--- config.mk ---
export PLATFORM = ihp-sg13g2
export DESIGN_NAME = fc_out_sequencer_flat
export DESIGN_NICKNAME = d
export VERILOG_FILES = /design/src/rtl/fc_out_sequencer_pkg.sv /design/src/rtl/fc_out_sequencer_if.sv /design/src/rtl/fc_out_sequencer_serial_argmax.sv /design/src/rtl/fc_out_sequencer.sv /design/src/flat_wrapper.sv
export SDC_FILE = /design/constraint.sdc
export NUM_CORES = 1
export LEC_CHECK = 0
export ABC_AREA = 1
export BUFFER_PORTS_ARGS = -buffer_cell sg13g2_buf_2
export CORE_MARGIN = 22
export CORE_UTILIZATION = 54
export CTS_CLUSTER_DIAMETER = 200
export CTS_CLUSTER_SIZE = 7
export DETAILED_ROUTE_END_ITERATION = 12
export PLACE_DENSITY = 0.95
export SLEW_MARGIN = 40
export SYNTH_ARGS = -nofsm -noshare
export SYNTH_HDL_FRONTEND = slang
export SYNTH_SLANG_ARGS = --single-unit
--- constraint.sdc ---
create_clock -name clk_i -period 4.1 [get_ports clk_i]
set_clock_uncertainty 0.15 [all_clocks]
set_input_delay 0.41 -clock clk_i [delete_from_list [all_inputs] [get_ports clk_i]]
set_output_delay 0.41 -clock clk_i [all_outputs]
set_load 0.02 [all_outputs]
--- src/rtl/fc_out_sequencer_pkg.sv ---
// Shared types and defaults for the output fully-connected layer sequencer.
// Holds the FSM state encoding, layer-size defaults and the counter-width helper.
package fc_pkg;

  localparam int DEF_N_OUT  = 10;
  localparam int DEF_ACC_W  = 32;
  localparam int DEF_PU_LAT = 3;
  localparam int CLASS_W    = 4;

  typedef enum logic [2:0] {
    IDLE,
    CLEAR,
    FEED,
    DRAIN,
    SCAN,
    OUT
  } state_e;

  // The shared phase counter must index every phase and still slice into
  // both the address and the class index fields.
  function automatic int cnt_width(int n_in, int n_out, int pu_lat, int addr_w);
    int m;
    int w;
    m = n_in;
    if (n_out > m) m = n_out;
    if (pu_lat > m) m = pu_lat;
    w = $clog2(m);
    if (w < addr_w) w = addr_w;
    if (w < CLASS_W) w = CLASS_W;
    return w;
  endfunction

endpackage

--- src/rtl/fc_out_sequencer_if.sv ---
// Bus between the sequencer, the MAC processing unit / memories and the result consumer.
// The master modport is the sequencer side; slave is the environment side.
interface fc_out_sequencer_if
  import fc_pkg::*;
#(
  parameter int ADDR_W = 6,
  parameter int N_OUT  = DEF_N_OUT,
  parameter int ACC_W  = DEF_ACC_W
);

  logic                      rd_en_o;
  logic [ADDR_W-1:0]         in_addr_o;
  logic [ADDR_W-1:0]         w_addr_o;
  logic                      pu_en_o;
  logic                      pu_clear_o;
  logic [ACC_W*N_OUT-1:0]    pu_data_i;
  logic [CLASS_W-1:0]        class_o;
  logic signed [ACC_W-1:0]   max_o;
  logic                      class_valid_o;
  logic                      class_ready_i;
  logic                      done_o;

  modport master (
    output rd_en_o, in_addr_o, w_addr_o, pu_en_o, pu_clear_o,
    output class_o, max_o, class_valid_o, done_o,
    input  pu_data_i, class_ready_i
  );

  modport slave (
    input  rd_en_o, in_addr_o, w_addr_o, pu_en_o, pu_clear_o,
    input  class_o, max_o, class_valid_o, done_o,
    output pu_data_i, class_ready_i
  );

endinterface

--- src/rtl/fc_out_sequencer_serial_argmax.sv ---
// Serial signed argmax: one accumulator per cycle, strict greater-than so ties keep the lowest index.
// The *_next outputs carry the post-step value so the caller can capture the final result on the last step.
module serial_argmax
  import fc_pkg::*;
#(
  parameter int ACC_W = DEF_ACC_W
) (
  input  logic                    clk_i,
  input  logic                    rstn_i,
  input  logic                    clear_i,
  input  logic                    step_i,
  input  logic signed [ACC_W-1:0] acc_i,
  input  logic [CLASS_W-1:0]      idx_i,
  output logic signed [ACC_W-1:0] best_next_o,
  output logic [CLASS_W-1:0]      idx_next_o
);

  logic signed [ACC_W-1:0] best_q, best_d;
  logic [CLASS_W-1:0]      idx_q, idx_d;

  // NOTE: every signal written here gets a default first, otherwise a path
  // that skips the assignment would infer a latch.
  always_comb begin
    best_d = best_q;
    idx_d  = idx_q;
    if (clear_i) begin
      best_d = acc_i;
      idx_d  = '0;
    end else if (step_i && (acc_i > best_q)) begin
      best_d = acc_i;
      idx_d  = idx_i;
    end
  end

  // NOTE: state registers use non-blocking assignments so every flop samples
  // pre-edge values regardless of process ordering.
  always_ff @(posedge clk_i) begin
    if (!rstn_i) begin
      best_q <= '0;
      idx_q  <= '0;
    end else begin
      best_q <= best_d;
      idx_q  <= idx_d;
    end
  end

  assign best_next_o = best_d;
  assign idx_next_o  = idx_d;

endmodule

--- src/rtl/fc_out_sequencer.sv ---
// Per-image sequencer for the 10-neuron output layer: clear, feed N_IN rows, drain the PU,
// scan the accumulators for the argmax and hand the class over on a valid/ready handshake.
module fc_out_sequencer
  import fc_pkg::*;
#(
  parameter int N_IN   = 64,
  parameter int ADDR_W = 6,
  parameter int N_OUT  = DEF_N_OUT,
  parameter int ACC_W  = DEF_ACC_W,
  parameter int PU_LAT = DEF_PU_LAT
) (
  input  logic                clk_i,
  input  logic                rstn_i,
  input  logic                start_i,
  output logic                busy_o,
  fc_out_sequencer_if.master  bus
);

  localparam int CNT_W = cnt_width(N_IN, N_OUT, PU_LAT, ADDR_W);
  localparam logic [CNT_W-1:0] FEED_LAST  = CNT_W'(N_IN - 1);
  localparam logic [CNT_W-1:0] DRAIN_LAST = CNT_W'(PU_LAT - 1);
  localparam logic [CNT_W-1:0] SCAN_LAST  = CNT_W'(N_OUT - 1);

  state_e                  state_q, state_d;
  logic [CNT_W-1:0]        cnt_q, cnt_d;
  logic                    busy_q, busy_d;
  logic                    clear_q, clear_d;
  logic                    feed_q, feed_d;
  logic                    valid_q, valid_d;
  logic [ADDR_W-1:0]       addr_q, addr_d;
  logic [CLASS_W-1:0]      class_q, class_d;
  logic signed [ACC_W-1:0] max_q, max_d;

  logic signed [ACC_W-1:0] acc_arr [N_OUT];
  logic signed [ACC_W-1:0] acc_sel;
  logic signed [ACC_W-1:0] best_next;
  logic [CLASS_W-1:0]      idx_next;
  logic                    handshake;

  for (genvar i = 0; i < N_OUT; i++) begin : g_acc
    assign acc_arr[i] = bus.pu_data_i[i*ACC_W +: ACC_W];
  end

  assign acc_sel   = acc_arr[cnt_q[CLASS_W-1:0]];
  assign handshake = valid_q & bus.class_ready_i;

  serial_argmax #(.ACC_W(ACC_W)) u_argmax (
    .clk_i       (clk_i),
    .rstn_i      (rstn_i),
    .clear_i     ((state_q == SCAN) && (cnt_q == '0)),
    .step_i      (state_q == SCAN),
    .acc_i       (acc_sel),
    .idx_i       (cnt_q[CLASS_W-1:0]),
    .best_next_o (best_next),
    .idx_next_o  (idx_next)
  );

  always_comb begin
    state_d = state_q;
    cnt_d   = cnt_q;
    class_d = class_q;
    max_d   = max_q;
    unique case (state_q)
      IDLE: if (start_i) begin
        state_d = CLEAR;
        cnt_d   = '0;
      end
      CLEAR: begin
        state_d = FEED;
        cnt_d   = '0;
      end
      FEED: if (cnt_q == FEED_LAST) begin
        state_d = DRAIN;
        cnt_d   = '0;
      end else begin
        cnt_d = cnt_q + CNT_W'(1);
      end
      DRAIN: if (cnt_q == DRAIN_LAST) begin
        state_d = SCAN;
        cnt_d   = '0;
      end else begin
        cnt_d = cnt_q + CNT_W'(1);
      end
      SCAN: if (cnt_q == SCAN_LAST) begin
        state_d = OUT;
        cnt_d   = '0;
        class_d = idx_next;
        max_d   = best_next;
      end else begin
        cnt_d = cnt_q + CNT_W'(1);
      end
      OUT: if (handshake) state_d = IDLE;
      default: state_d = IDLE;
    endcase

    // Strobes are decoded from the upcoming state so they leave a flop in step with it.
    busy_d  = (state_d != IDLE);
    clear_d = (state_d == CLEAR);
    feed_d  = (state_d == FEED);
    valid_d = (state_d == OUT);
    addr_d  = feed_d ? cnt_d[ADDR_W-1:0] : '0;
  end

  // NOTE: the synchronous reset clears every flop here, including the result
  // registers, so an aborted image can never leave a stale class visible.
  always_ff @(posedge clk_i) begin
    if (!rstn_i) begin
      state_q <= IDLE;
      cnt_q   <= '0;
      busy_q  <= 1'b0;
      clear_q <= 1'b0;
      feed_q  <= 1'b0;
      valid_q <= 1'b0;
      addr_q  <= '0;
      class_q <= '0;
      max_q   <= '0;
    end else begin
      state_q <= state_d;
      cnt_q   <= cnt_d;
      busy_q  <= busy_d;
      clear_q <= clear_d;
      feed_q  <= feed_d;
      valid_q <= valid_d;
      addr_q  <= addr_d;
      class_q <= class_d;
      max_q   <= max_d;
    end
  end

  assign busy_o            = busy_q;
  assign bus.rd_en_o       = feed_q;
  assign bus.pu_en_o       = feed_q;
  assign bus.in_addr_o     = addr_q;
  assign bus.w_addr_o      = addr_q;
  assign bus.pu_clear_o    = clear_q;
  assign bus.class_o       = class_q;
  assign bus.max_o         = max_q;
  assign bus.class_valid_o = valid_q;
  // done marks the accepting cycle itself, so it is the AND of the registered valid and ready.
  assign bus.done_o        = handshake;

endmodule
--- src/flat_wrapper.sv ---
// flat-port wrapper written by rule: the top's interface ports become plain ports
module fc_out_sequencer_flat import fc_pkg::*;
#(
  parameter int N_IN   = 64,
  parameter int ADDR_W = 6,
  parameter int N_OUT  = DEF_N_OUT,
  parameter int ACC_W  = DEF_ACC_W,
  parameter int PU_LAT = DEF_PU_LAT
)
  (clk_i, rstn_i, start_i, busy_o, bus_rd_en_o, bus_in_addr_o, bus_w_addr_o, bus_pu_en_o, bus_pu_clear_o, bus_class_o, bus_max_o, bus_class_valid_o, bus_done_o, bus_pu_data_i, bus_class_ready_i);
  fc_out_sequencer_if #(.ADDR_W(ADDR_W), .N_OUT(N_OUT), .ACC_W(ACC_W)) bus_i ();
  input  logic clk_i;
  input  logic rstn_i;
  input  logic start_i;
  output logic busy_o;
  output wire logic [$bits(bus_i.rd_en_o)-1:0] bus_rd_en_o;
  output wire logic [$bits(bus_i.in_addr_o)-1:0] bus_in_addr_o;
  output wire logic [$bits(bus_i.w_addr_o)-1:0] bus_w_addr_o;
  output wire logic [$bits(bus_i.pu_en_o)-1:0] bus_pu_en_o;
  output wire logic [$bits(bus_i.pu_clear_o)-1:0] bus_pu_clear_o;
  output wire logic [$bits(bus_i.class_o)-1:0] bus_class_o;
  output wire logic [$bits(bus_i.max_o)-1:0] bus_max_o;
  output wire logic [$bits(bus_i.class_valid_o)-1:0] bus_class_valid_o;
  output wire logic [$bits(bus_i.done_o)-1:0] bus_done_o;
  input wire logic [$bits(bus_i.pu_data_i)-1:0] bus_pu_data_i;
  input wire logic [$bits(bus_i.class_ready_i)-1:0] bus_class_ready_i;
  assign bus_rd_en_o = bus_i.rd_en_o;
  assign bus_in_addr_o = bus_i.in_addr_o;
  assign bus_w_addr_o = bus_i.w_addr_o;
  assign bus_pu_en_o = bus_i.pu_en_o;
  assign bus_pu_clear_o = bus_i.pu_clear_o;
  assign bus_class_o = bus_i.class_o;
  assign bus_max_o = bus_i.max_o;
  assign bus_class_valid_o = bus_i.class_valid_o;
  assign bus_done_o = bus_i.done_o;
  assign bus_i.pu_data_i = bus_pu_data_i;
  assign bus_i.class_ready_i = bus_class_ready_i;
  fc_out_sequencer #(.N_IN(N_IN), .ADDR_W(ADDR_W), .N_OUT(N_OUT), .ACC_W(ACC_W), .PU_LAT(PU_LAT)) u_core (.clk_i(clk_i), .rstn_i(rstn_i), .start_i(start_i), .busy_o(busy_o), .bus(bus_i));
endmodule
==> results of run 1 <==
[cells by family after synthesis]
group                  Yosys count
other                            1
flip-flops                      91
XOR/XNOR                         6
buffers and inverters          167
AND/OR/NAND/NOR                518
AO/OA/AOI/OAI                  259
[layer usage]
layer	share of wire	global-route usage	up-vias	wire, microns
Metal5	0.0010	0	-	51
Metal4	0.092	0.0107	11	4470
Metal3	0.45	0.237	738	22000
Metal2	0.45	0.366	4441	22100
Metal1	-	-	4564	-
[power by group]
part           internal [mW]  switching [mW]
Sequential              1.21         0.00333
Clock                  0.587           0.275
Combinational          0.180           0.253
Total                   1.98           0.531
[synthesized netlist by cell type (all sizes together)]
master  number  area share
inv         84       0.037
nand3      126       0.083
nor4         5      0.0055
a21o         1     0.00092
nor2       103       0.063
buf         83       0.097
a21oi       77       0.064
a22oi      124       0.098
o21ai       52       0.034
xnor2        6      0.0063
nand4       10      0.0079
and3         2      0.0018
nor2b       42       0.028
and2        10      0.0069
dfrbpq      91        0.32
nand2      201        0.13
nand2b       7      0.0046
nor3        12      0.0084
tiehi        1     0.00053
a221oi       5      0.0053
[layout make-up]
class	count	area, sq um
Sequential cell	91	4460
Multi-Input combinational cell	783	7480
Inverter	84	504
Clock buffer	17	749
Timing Repair Buffer	481	4180
Tie cell	91	660
Fill cell	1152	7250
Clock inverter	5	27.2
[sequential cells by signal, indices dropped and copies added, names as in the netlist]
signal                    flops
u_core.bus.max_o             32
u_core.u_argmax.best_q       32
u_core.bus.in_addr_o          6
u_core.cnt_q                  6
u_core.bus.class_o            4
u_core.u_argmax.idx_q         4
u_core.state_q                3
u_core.bus.class_valid_o      1
u_core.bus.pu_clear_o         1
u_core.bus.pu_en_o            1
u_core.busy_o                 1
[path summary, 6_finish.rpt]
| kind | from | endpoint | slack [ns] |
|---|---|---|---|
| max | u_core.cnt_q[0] | u_core.bus.max_o[0] | 0.55 |
| min | u_core.state_q[2] | u_core.bus.pu_clear_o | 0.17 |
| max reg2reg | u_core.cnt_q[0] | u_core.bus.max_o[0] | 0.55 |
| min reg2reg | u_core.state_q[2] | u_core.bus.pu_clear_o | 0.17 |
[critical path: stages, from the launching register on]
cell and delay [ns]:
dfrbpq_1 0.23, buf_1 0.23, inv_8 0.07, nor2_2 0.16, buf_1 0.24, buf_1 0.21
buf_1 0.20, a22oi_1 0.13, nand3_1 0.08, nand3_1 0.09, nand2_1 0.09, xnor2_1 0.09
nor4_2 0.18, inv_1 0.08, nor4_2 0.16, a21oi_2 0.09, nand2_2 0.05, buf_1 0.15
buf_1 0.19, buf_1 0.22, nand3_1 0.17, nand2_2 0.10, a21oi_2 0.06
==> impl_metrics.env, run 1 <==
export IMPL_failed_checks="max-fanout violations"
export IMPL_min_period_over_period=0.865
export IMPL_n_antenna_cell=0
export IMPL_maxSlewViolCount=0
export IMPL_status="complete, but fails checks"
export IMPL_tns_ns=0
export IMPL_num_vias=9754
export IMPL_powerDensity_nw_per_um2=139
export IMPL_crit_arrival_ns=3.57
export IMPL_pre_cts_ws_ns=0.706
export IMPL_die_area_sq_um=41500
export IMPL_cp_start_kind="register"
export IMPL_mostFrequentLayoutCell="buf_2"
export IMPL_grt_pass1_wl_mm=69.6
export IMPL_initial_core_util=0.545
export IMPL_post_route_drc_count=0
export IMPL_final_nets=1873
export IMPL_dpl_cell_area_sq_um=17300
export IMPL_ctsResizeCount=0
export IMPL_dieWidth_microns=204
export IMPL_syn_instance_count=1042
export IMPL_required_ns=4.12
export IMPL_drt_iter0_markers=914
export IMPL_cts_tree="done"
export IMPL_path_class="reg -> reg"
export IMPL_numCtsBuffers=17
export IMPL_post_cts_repair_setup_buffers=0
export IMPL_cp_end_kind="register"
export IMPL_core_sq_um=25300
export IMPL_hp_class="reg -> reg"
export IMPL_synth_simple_area_share=0.334
export IMPL_setup_viol_count_final=0
export IMPL_drtAntennaViolNets=0
export IMPL_tightest_slew_ns=0.661
export IMPL_drv_cap=0
export IMPL_avgSynthCellArea_sq_um=13.2
export IMPL_synth_mux_area_fraction=0
export IMPL_drive_above_1_share=0.355
export IMPL_synth_area_sq_um=13800
export IMPL_hold_buffers=0
export IMPL_synth_seq_cells=91
export IMPL_finish_utilization=0.714
export IMPL_clock_path_buffers=2
export IMPL_post_place_cells=1530
export IMPL_layout_common_cells="buf_2, nand2_1, nand3_1"
export IMPL_cts_sinks=91
export IMPL_cts_root_buffer_cell="buf_8"
export IMPL_grt_max_degree=17
export IMPL_cts_max_level=4
export IMPL_synth_compound_area_frac=0.202
export IMPL_portBuffers=377
export IMPL_globalRouteOverflowTotal=0
export IMPL_nWellTaps=0
export IMPL_yosysWarnings=1
export IMPL_period_needed_ns=3.55
export IMPL_final_area_sq_um=18100
export IMPL_grt_pass1_vias=9228
export IMPL_ys_types=33
export IMPL_drv_fanout=1
export IMPL_cts_reportedPaths_clkPinSlew_ns=0.03
export IMPL_vdd_drop_max_uv=3230
export IMPL_finalPower_mw=2.51
export IMPL_critPathMaxFanout=8
export IMPL_dp_hpwl_mm=40.7
export IMPL_io_pins=378
export IMPL_clock_latency_ns=0.30
export IMPL_fmax_mhz=282
export IMPL_place_congestion=0.693
export IMPL_final_cells=1552
export IMPL_area_delta_synth_final_pct=31.0
export IMPL_first_pass_iters=5
export IMPL_power_leakage_nw=593
export IMPL_antenna_found_initial=0
export IMPL_track_usage=0.150
export IMPL_synth_xor_area_frac=0.00632
export IMPL_synth_comb_area_leader="simple AND/OR/NAND/NOR gates"
export IMPL_rsz0062_at_grt="false"
export IMPL_via_per_inst=6.28
export IMPL_min_path_cells=1
export IMPL_yosysSeqAreaShare=0.324
export IMPL_slew_limit_headroom=0.736
export IMPL_setup_ws_ns=0.552
export IMPL_rows=42
export IMPL_wl_per_cell_microns=31.3
export IMPL_fin_hold_ws_ns=0.173
export IMPL_die_h_microns=204
export IMPL_finalHoldViolations=0
export IMPL_drt_total_wl_mm=48.6
export IMPL_reg2reg_depth=22
No activity file was read; power rests on OpenSTA's default activity.
==> run 2, diff against run 1 <==
--- a/config.mk
+++ b/config.mk
@@ -12,7 +12,7 @@
 export CTS_CLUSTER_DIAMETER = 200
 export CTS_CLUSTER_SIZE = 7
 export DETAILED_ROUTE_END_ITERATION = 12
-export PLACE_DENSITY = 0.95
+export PLACE_DENSITY = 0.89
 export SLEW_MARGIN = 40
 export SYNTH_ARGS = -nofsm -noshare
 export SYNTH_HDL_FRONTEND = slang
==> impl_metrics.env, run 2 (synthesized netlist as in run 1, its figures left out) <==
export IMPL_post_cts_repair_setup_buffers=0
export IMPL_grt_pass1_vias=9079
export IMPL_drv_fanout=1
export IMPL_cts_root_buffer_cell="buf_8"
export IMPL_path_class="reg -> reg"
export IMPL_initial_core_util=0.545
export IMPL_clock_path_buffers=2
export IMPL_setup_ws_ns=0.466
export IMPL_rows=42
export IMPL_grt_pass1_wl_mm=65.2
export IMPL_core_sq_um=25300
export IMPL_reg2reg_depth=23
export IMPL_setup_viol_count_final=0
export IMPL_required_ns=4.12
export IMPL_via_per_inst=5.92
export IMPL_rsz0062_at_grt="false"
export IMPL_cts_sinks=91
export IMPL_hold_buffers=0
export IMPL_track_usage=0.140
export IMPL_tns_ns=0
export IMPL_drive_above_1_share=0.354
export IMPL_dp_hpwl_mm=39.7
export IMPL_cts_max_level=4
export IMPL_post_route_drc_count=0
export IMPL_num_vias=9235
export IMPL_io_pins=378
export IMPL_nFillCells=1244
export IMPL_grt_max_degree=17
export IMPL_power_leakage_nw=570
export IMPL_maxSlewViolCount=0
export IMPL_nWellTaps=0
export IMPL_cp_end_kind="register"
export IMPL_portBuffers=377
export IMPL_wl_per_cell_microns=29.4
export IMPL_area_delta_synth_final_pct=31.5
export IMPL_finalHoldViolations=0
export IMPL_period_needed_ns=3.63
export IMPL_ctsResizeCount=0
export IMPL_status="complete, but fails checks"
export IMPL_die_h_microns=204
export IMPL_place_congestion=0.714
export IMPL_hp_class="reg -> reg"
export IMPL_drt_iter0_markers=598
export IMPL_first_pass_iters=5
export IMPL_antenna_found_initial=0
export IMPL_final_area_sq_um=18100
export IMPL_cts_reportedPaths_clkPinSlew_ns=0.03
export IMPL_vdd_drop_max_uv=2030
export IMPL_drv_cap=0
export IMPL_dieWidth_microns=204
export IMPL_final_nets=1881
export IMPL_globalRouteOverflowTotal=0
export IMPL_cp_start_kind="register"
export IMPL_min_path_cells=1
export IMPL_drt_total_wl_mm=45.8
export IMPL_tightest_slew_ns=0.594
export IMPL_numCtsBuffers=17
export IMPL_slew_limit_headroom=0.763
export IMPL_crit_arrival_ns=3.66
export IMPL_failed_checks="max-fanout violations"
export IMPL_critPathMaxFanout=8
export IMPL_powerDensity_nw_per_um2=139
export IMPL_clock_latency_ns=0.30
export IMPL_min_period_over_period=0.886
export IMPL_pre_cts_ws_ns=0.536
export IMPL_drtAntennaViolNets=0
export IMPL_layout_common_cells="buf_2, nand2_1, nand3_1"
export IMPL_cts_tree="done"
export IMPL_fmax_mhz=275
export IMPL_dpl_cell_area_sq_um=17300
export IMPL_mostFrequentLayoutCell="buf_2"
export IMPL_die_area_sq_um=41500
export IMPL_n_antenna_cell=0
## run 2: changes by cell type in the layout (fill, tap and decap cells not counted)
cell   before  now
buf_2     379  381
buf_1     102  108
## run 2: layout make-up
class	count	area [sq um]	area share
Multi-Input combinational cell	783	7480	0.413
Sequential cell	91	4460	0.246
Timing Repair Buffer	489	4240	0.234
Clock buffer	17	749	0.0414
Tie cell	91	660	0.0365
Inverter	84	504	0.0278
Clock inverter	5	27.2	0.00150
## run 2: worst paths after layout
| kind | startpoint | to | slack (ns) |
|---|---|---|---|
| setup / recovery | u_core.cnt_q[1] | u_core.bus.max_o[2] | 0.47 |
| hold / removal | u_core.state_q[2] | u_core.bus.pu_clear_o | 0.16 |
| setup reg to reg | u_core.cnt_q[1] | u_core.bus.max_o[2] | 0.47 |
| hold reg to reg | u_core.state_q[2] | u_core.bus.pu_clear_o | 0.16 |
## run 2: metrics by stage
stage | util | instances | total power, mW | hold WS, ns
global placement | 0.685 | 1538 | 1.63 | 0.148
finish | 0.716 | 1560 | 2.51 | 0.159
global route | 0.716 | 1560 | 2.58 | 0.154
floorplan | - | 1132 | 1.49 | 0.128
detailed placement | 0.685 | 1538 | 1.64 | 0.149
CTS | 0.716 | 1560 | 2.50 | 0.153
## run 2: power breakdown
part / internal [mW] / switching, mW / total (mW)
Sequential: 1.21 / 0.00329 / 1.21
Combinational: 0.182 / 0.247 / 0.429
Clock: 0.587 / 0.279 / 0.867
Total: 1.98 / 0.529 / 2.51
## run 2: per-layer routing
metal | wire length [microns] | track usage | share of wire
Metal5 | 184 | 0.00235 | 0.0040
Metal4 | 2960 | 0.00693 | 0.065
Metal3 | 21800 | 0.235 | 0.48
Metal2 | 20800 | 0.325 | 0.45
## run 2: critical path, stage by stage (launching register included)
cell	delay, ns
dfrbpq_1	0.22
buf_1	0.23
nand2_2	0.20
inv_4	0.08
buf_1	0.19
buf_1	0.21
buf_1	0.22
a22oi_1	0.11
nand3_1	0.06
nand3_1	0.10
and2_2	0.13
a22oi_1	0.12
nand4_1	0.18
nor3_1	0.11
and2_1	0.12
nand2_2	0.05
nand2_2	0.03
nand2_2	0.08
nand2_2	0.11
buf_1	0.27
buf_1	0.30
nand2_2	0.10
nand2_2	0.07
a21oi_2	0.07
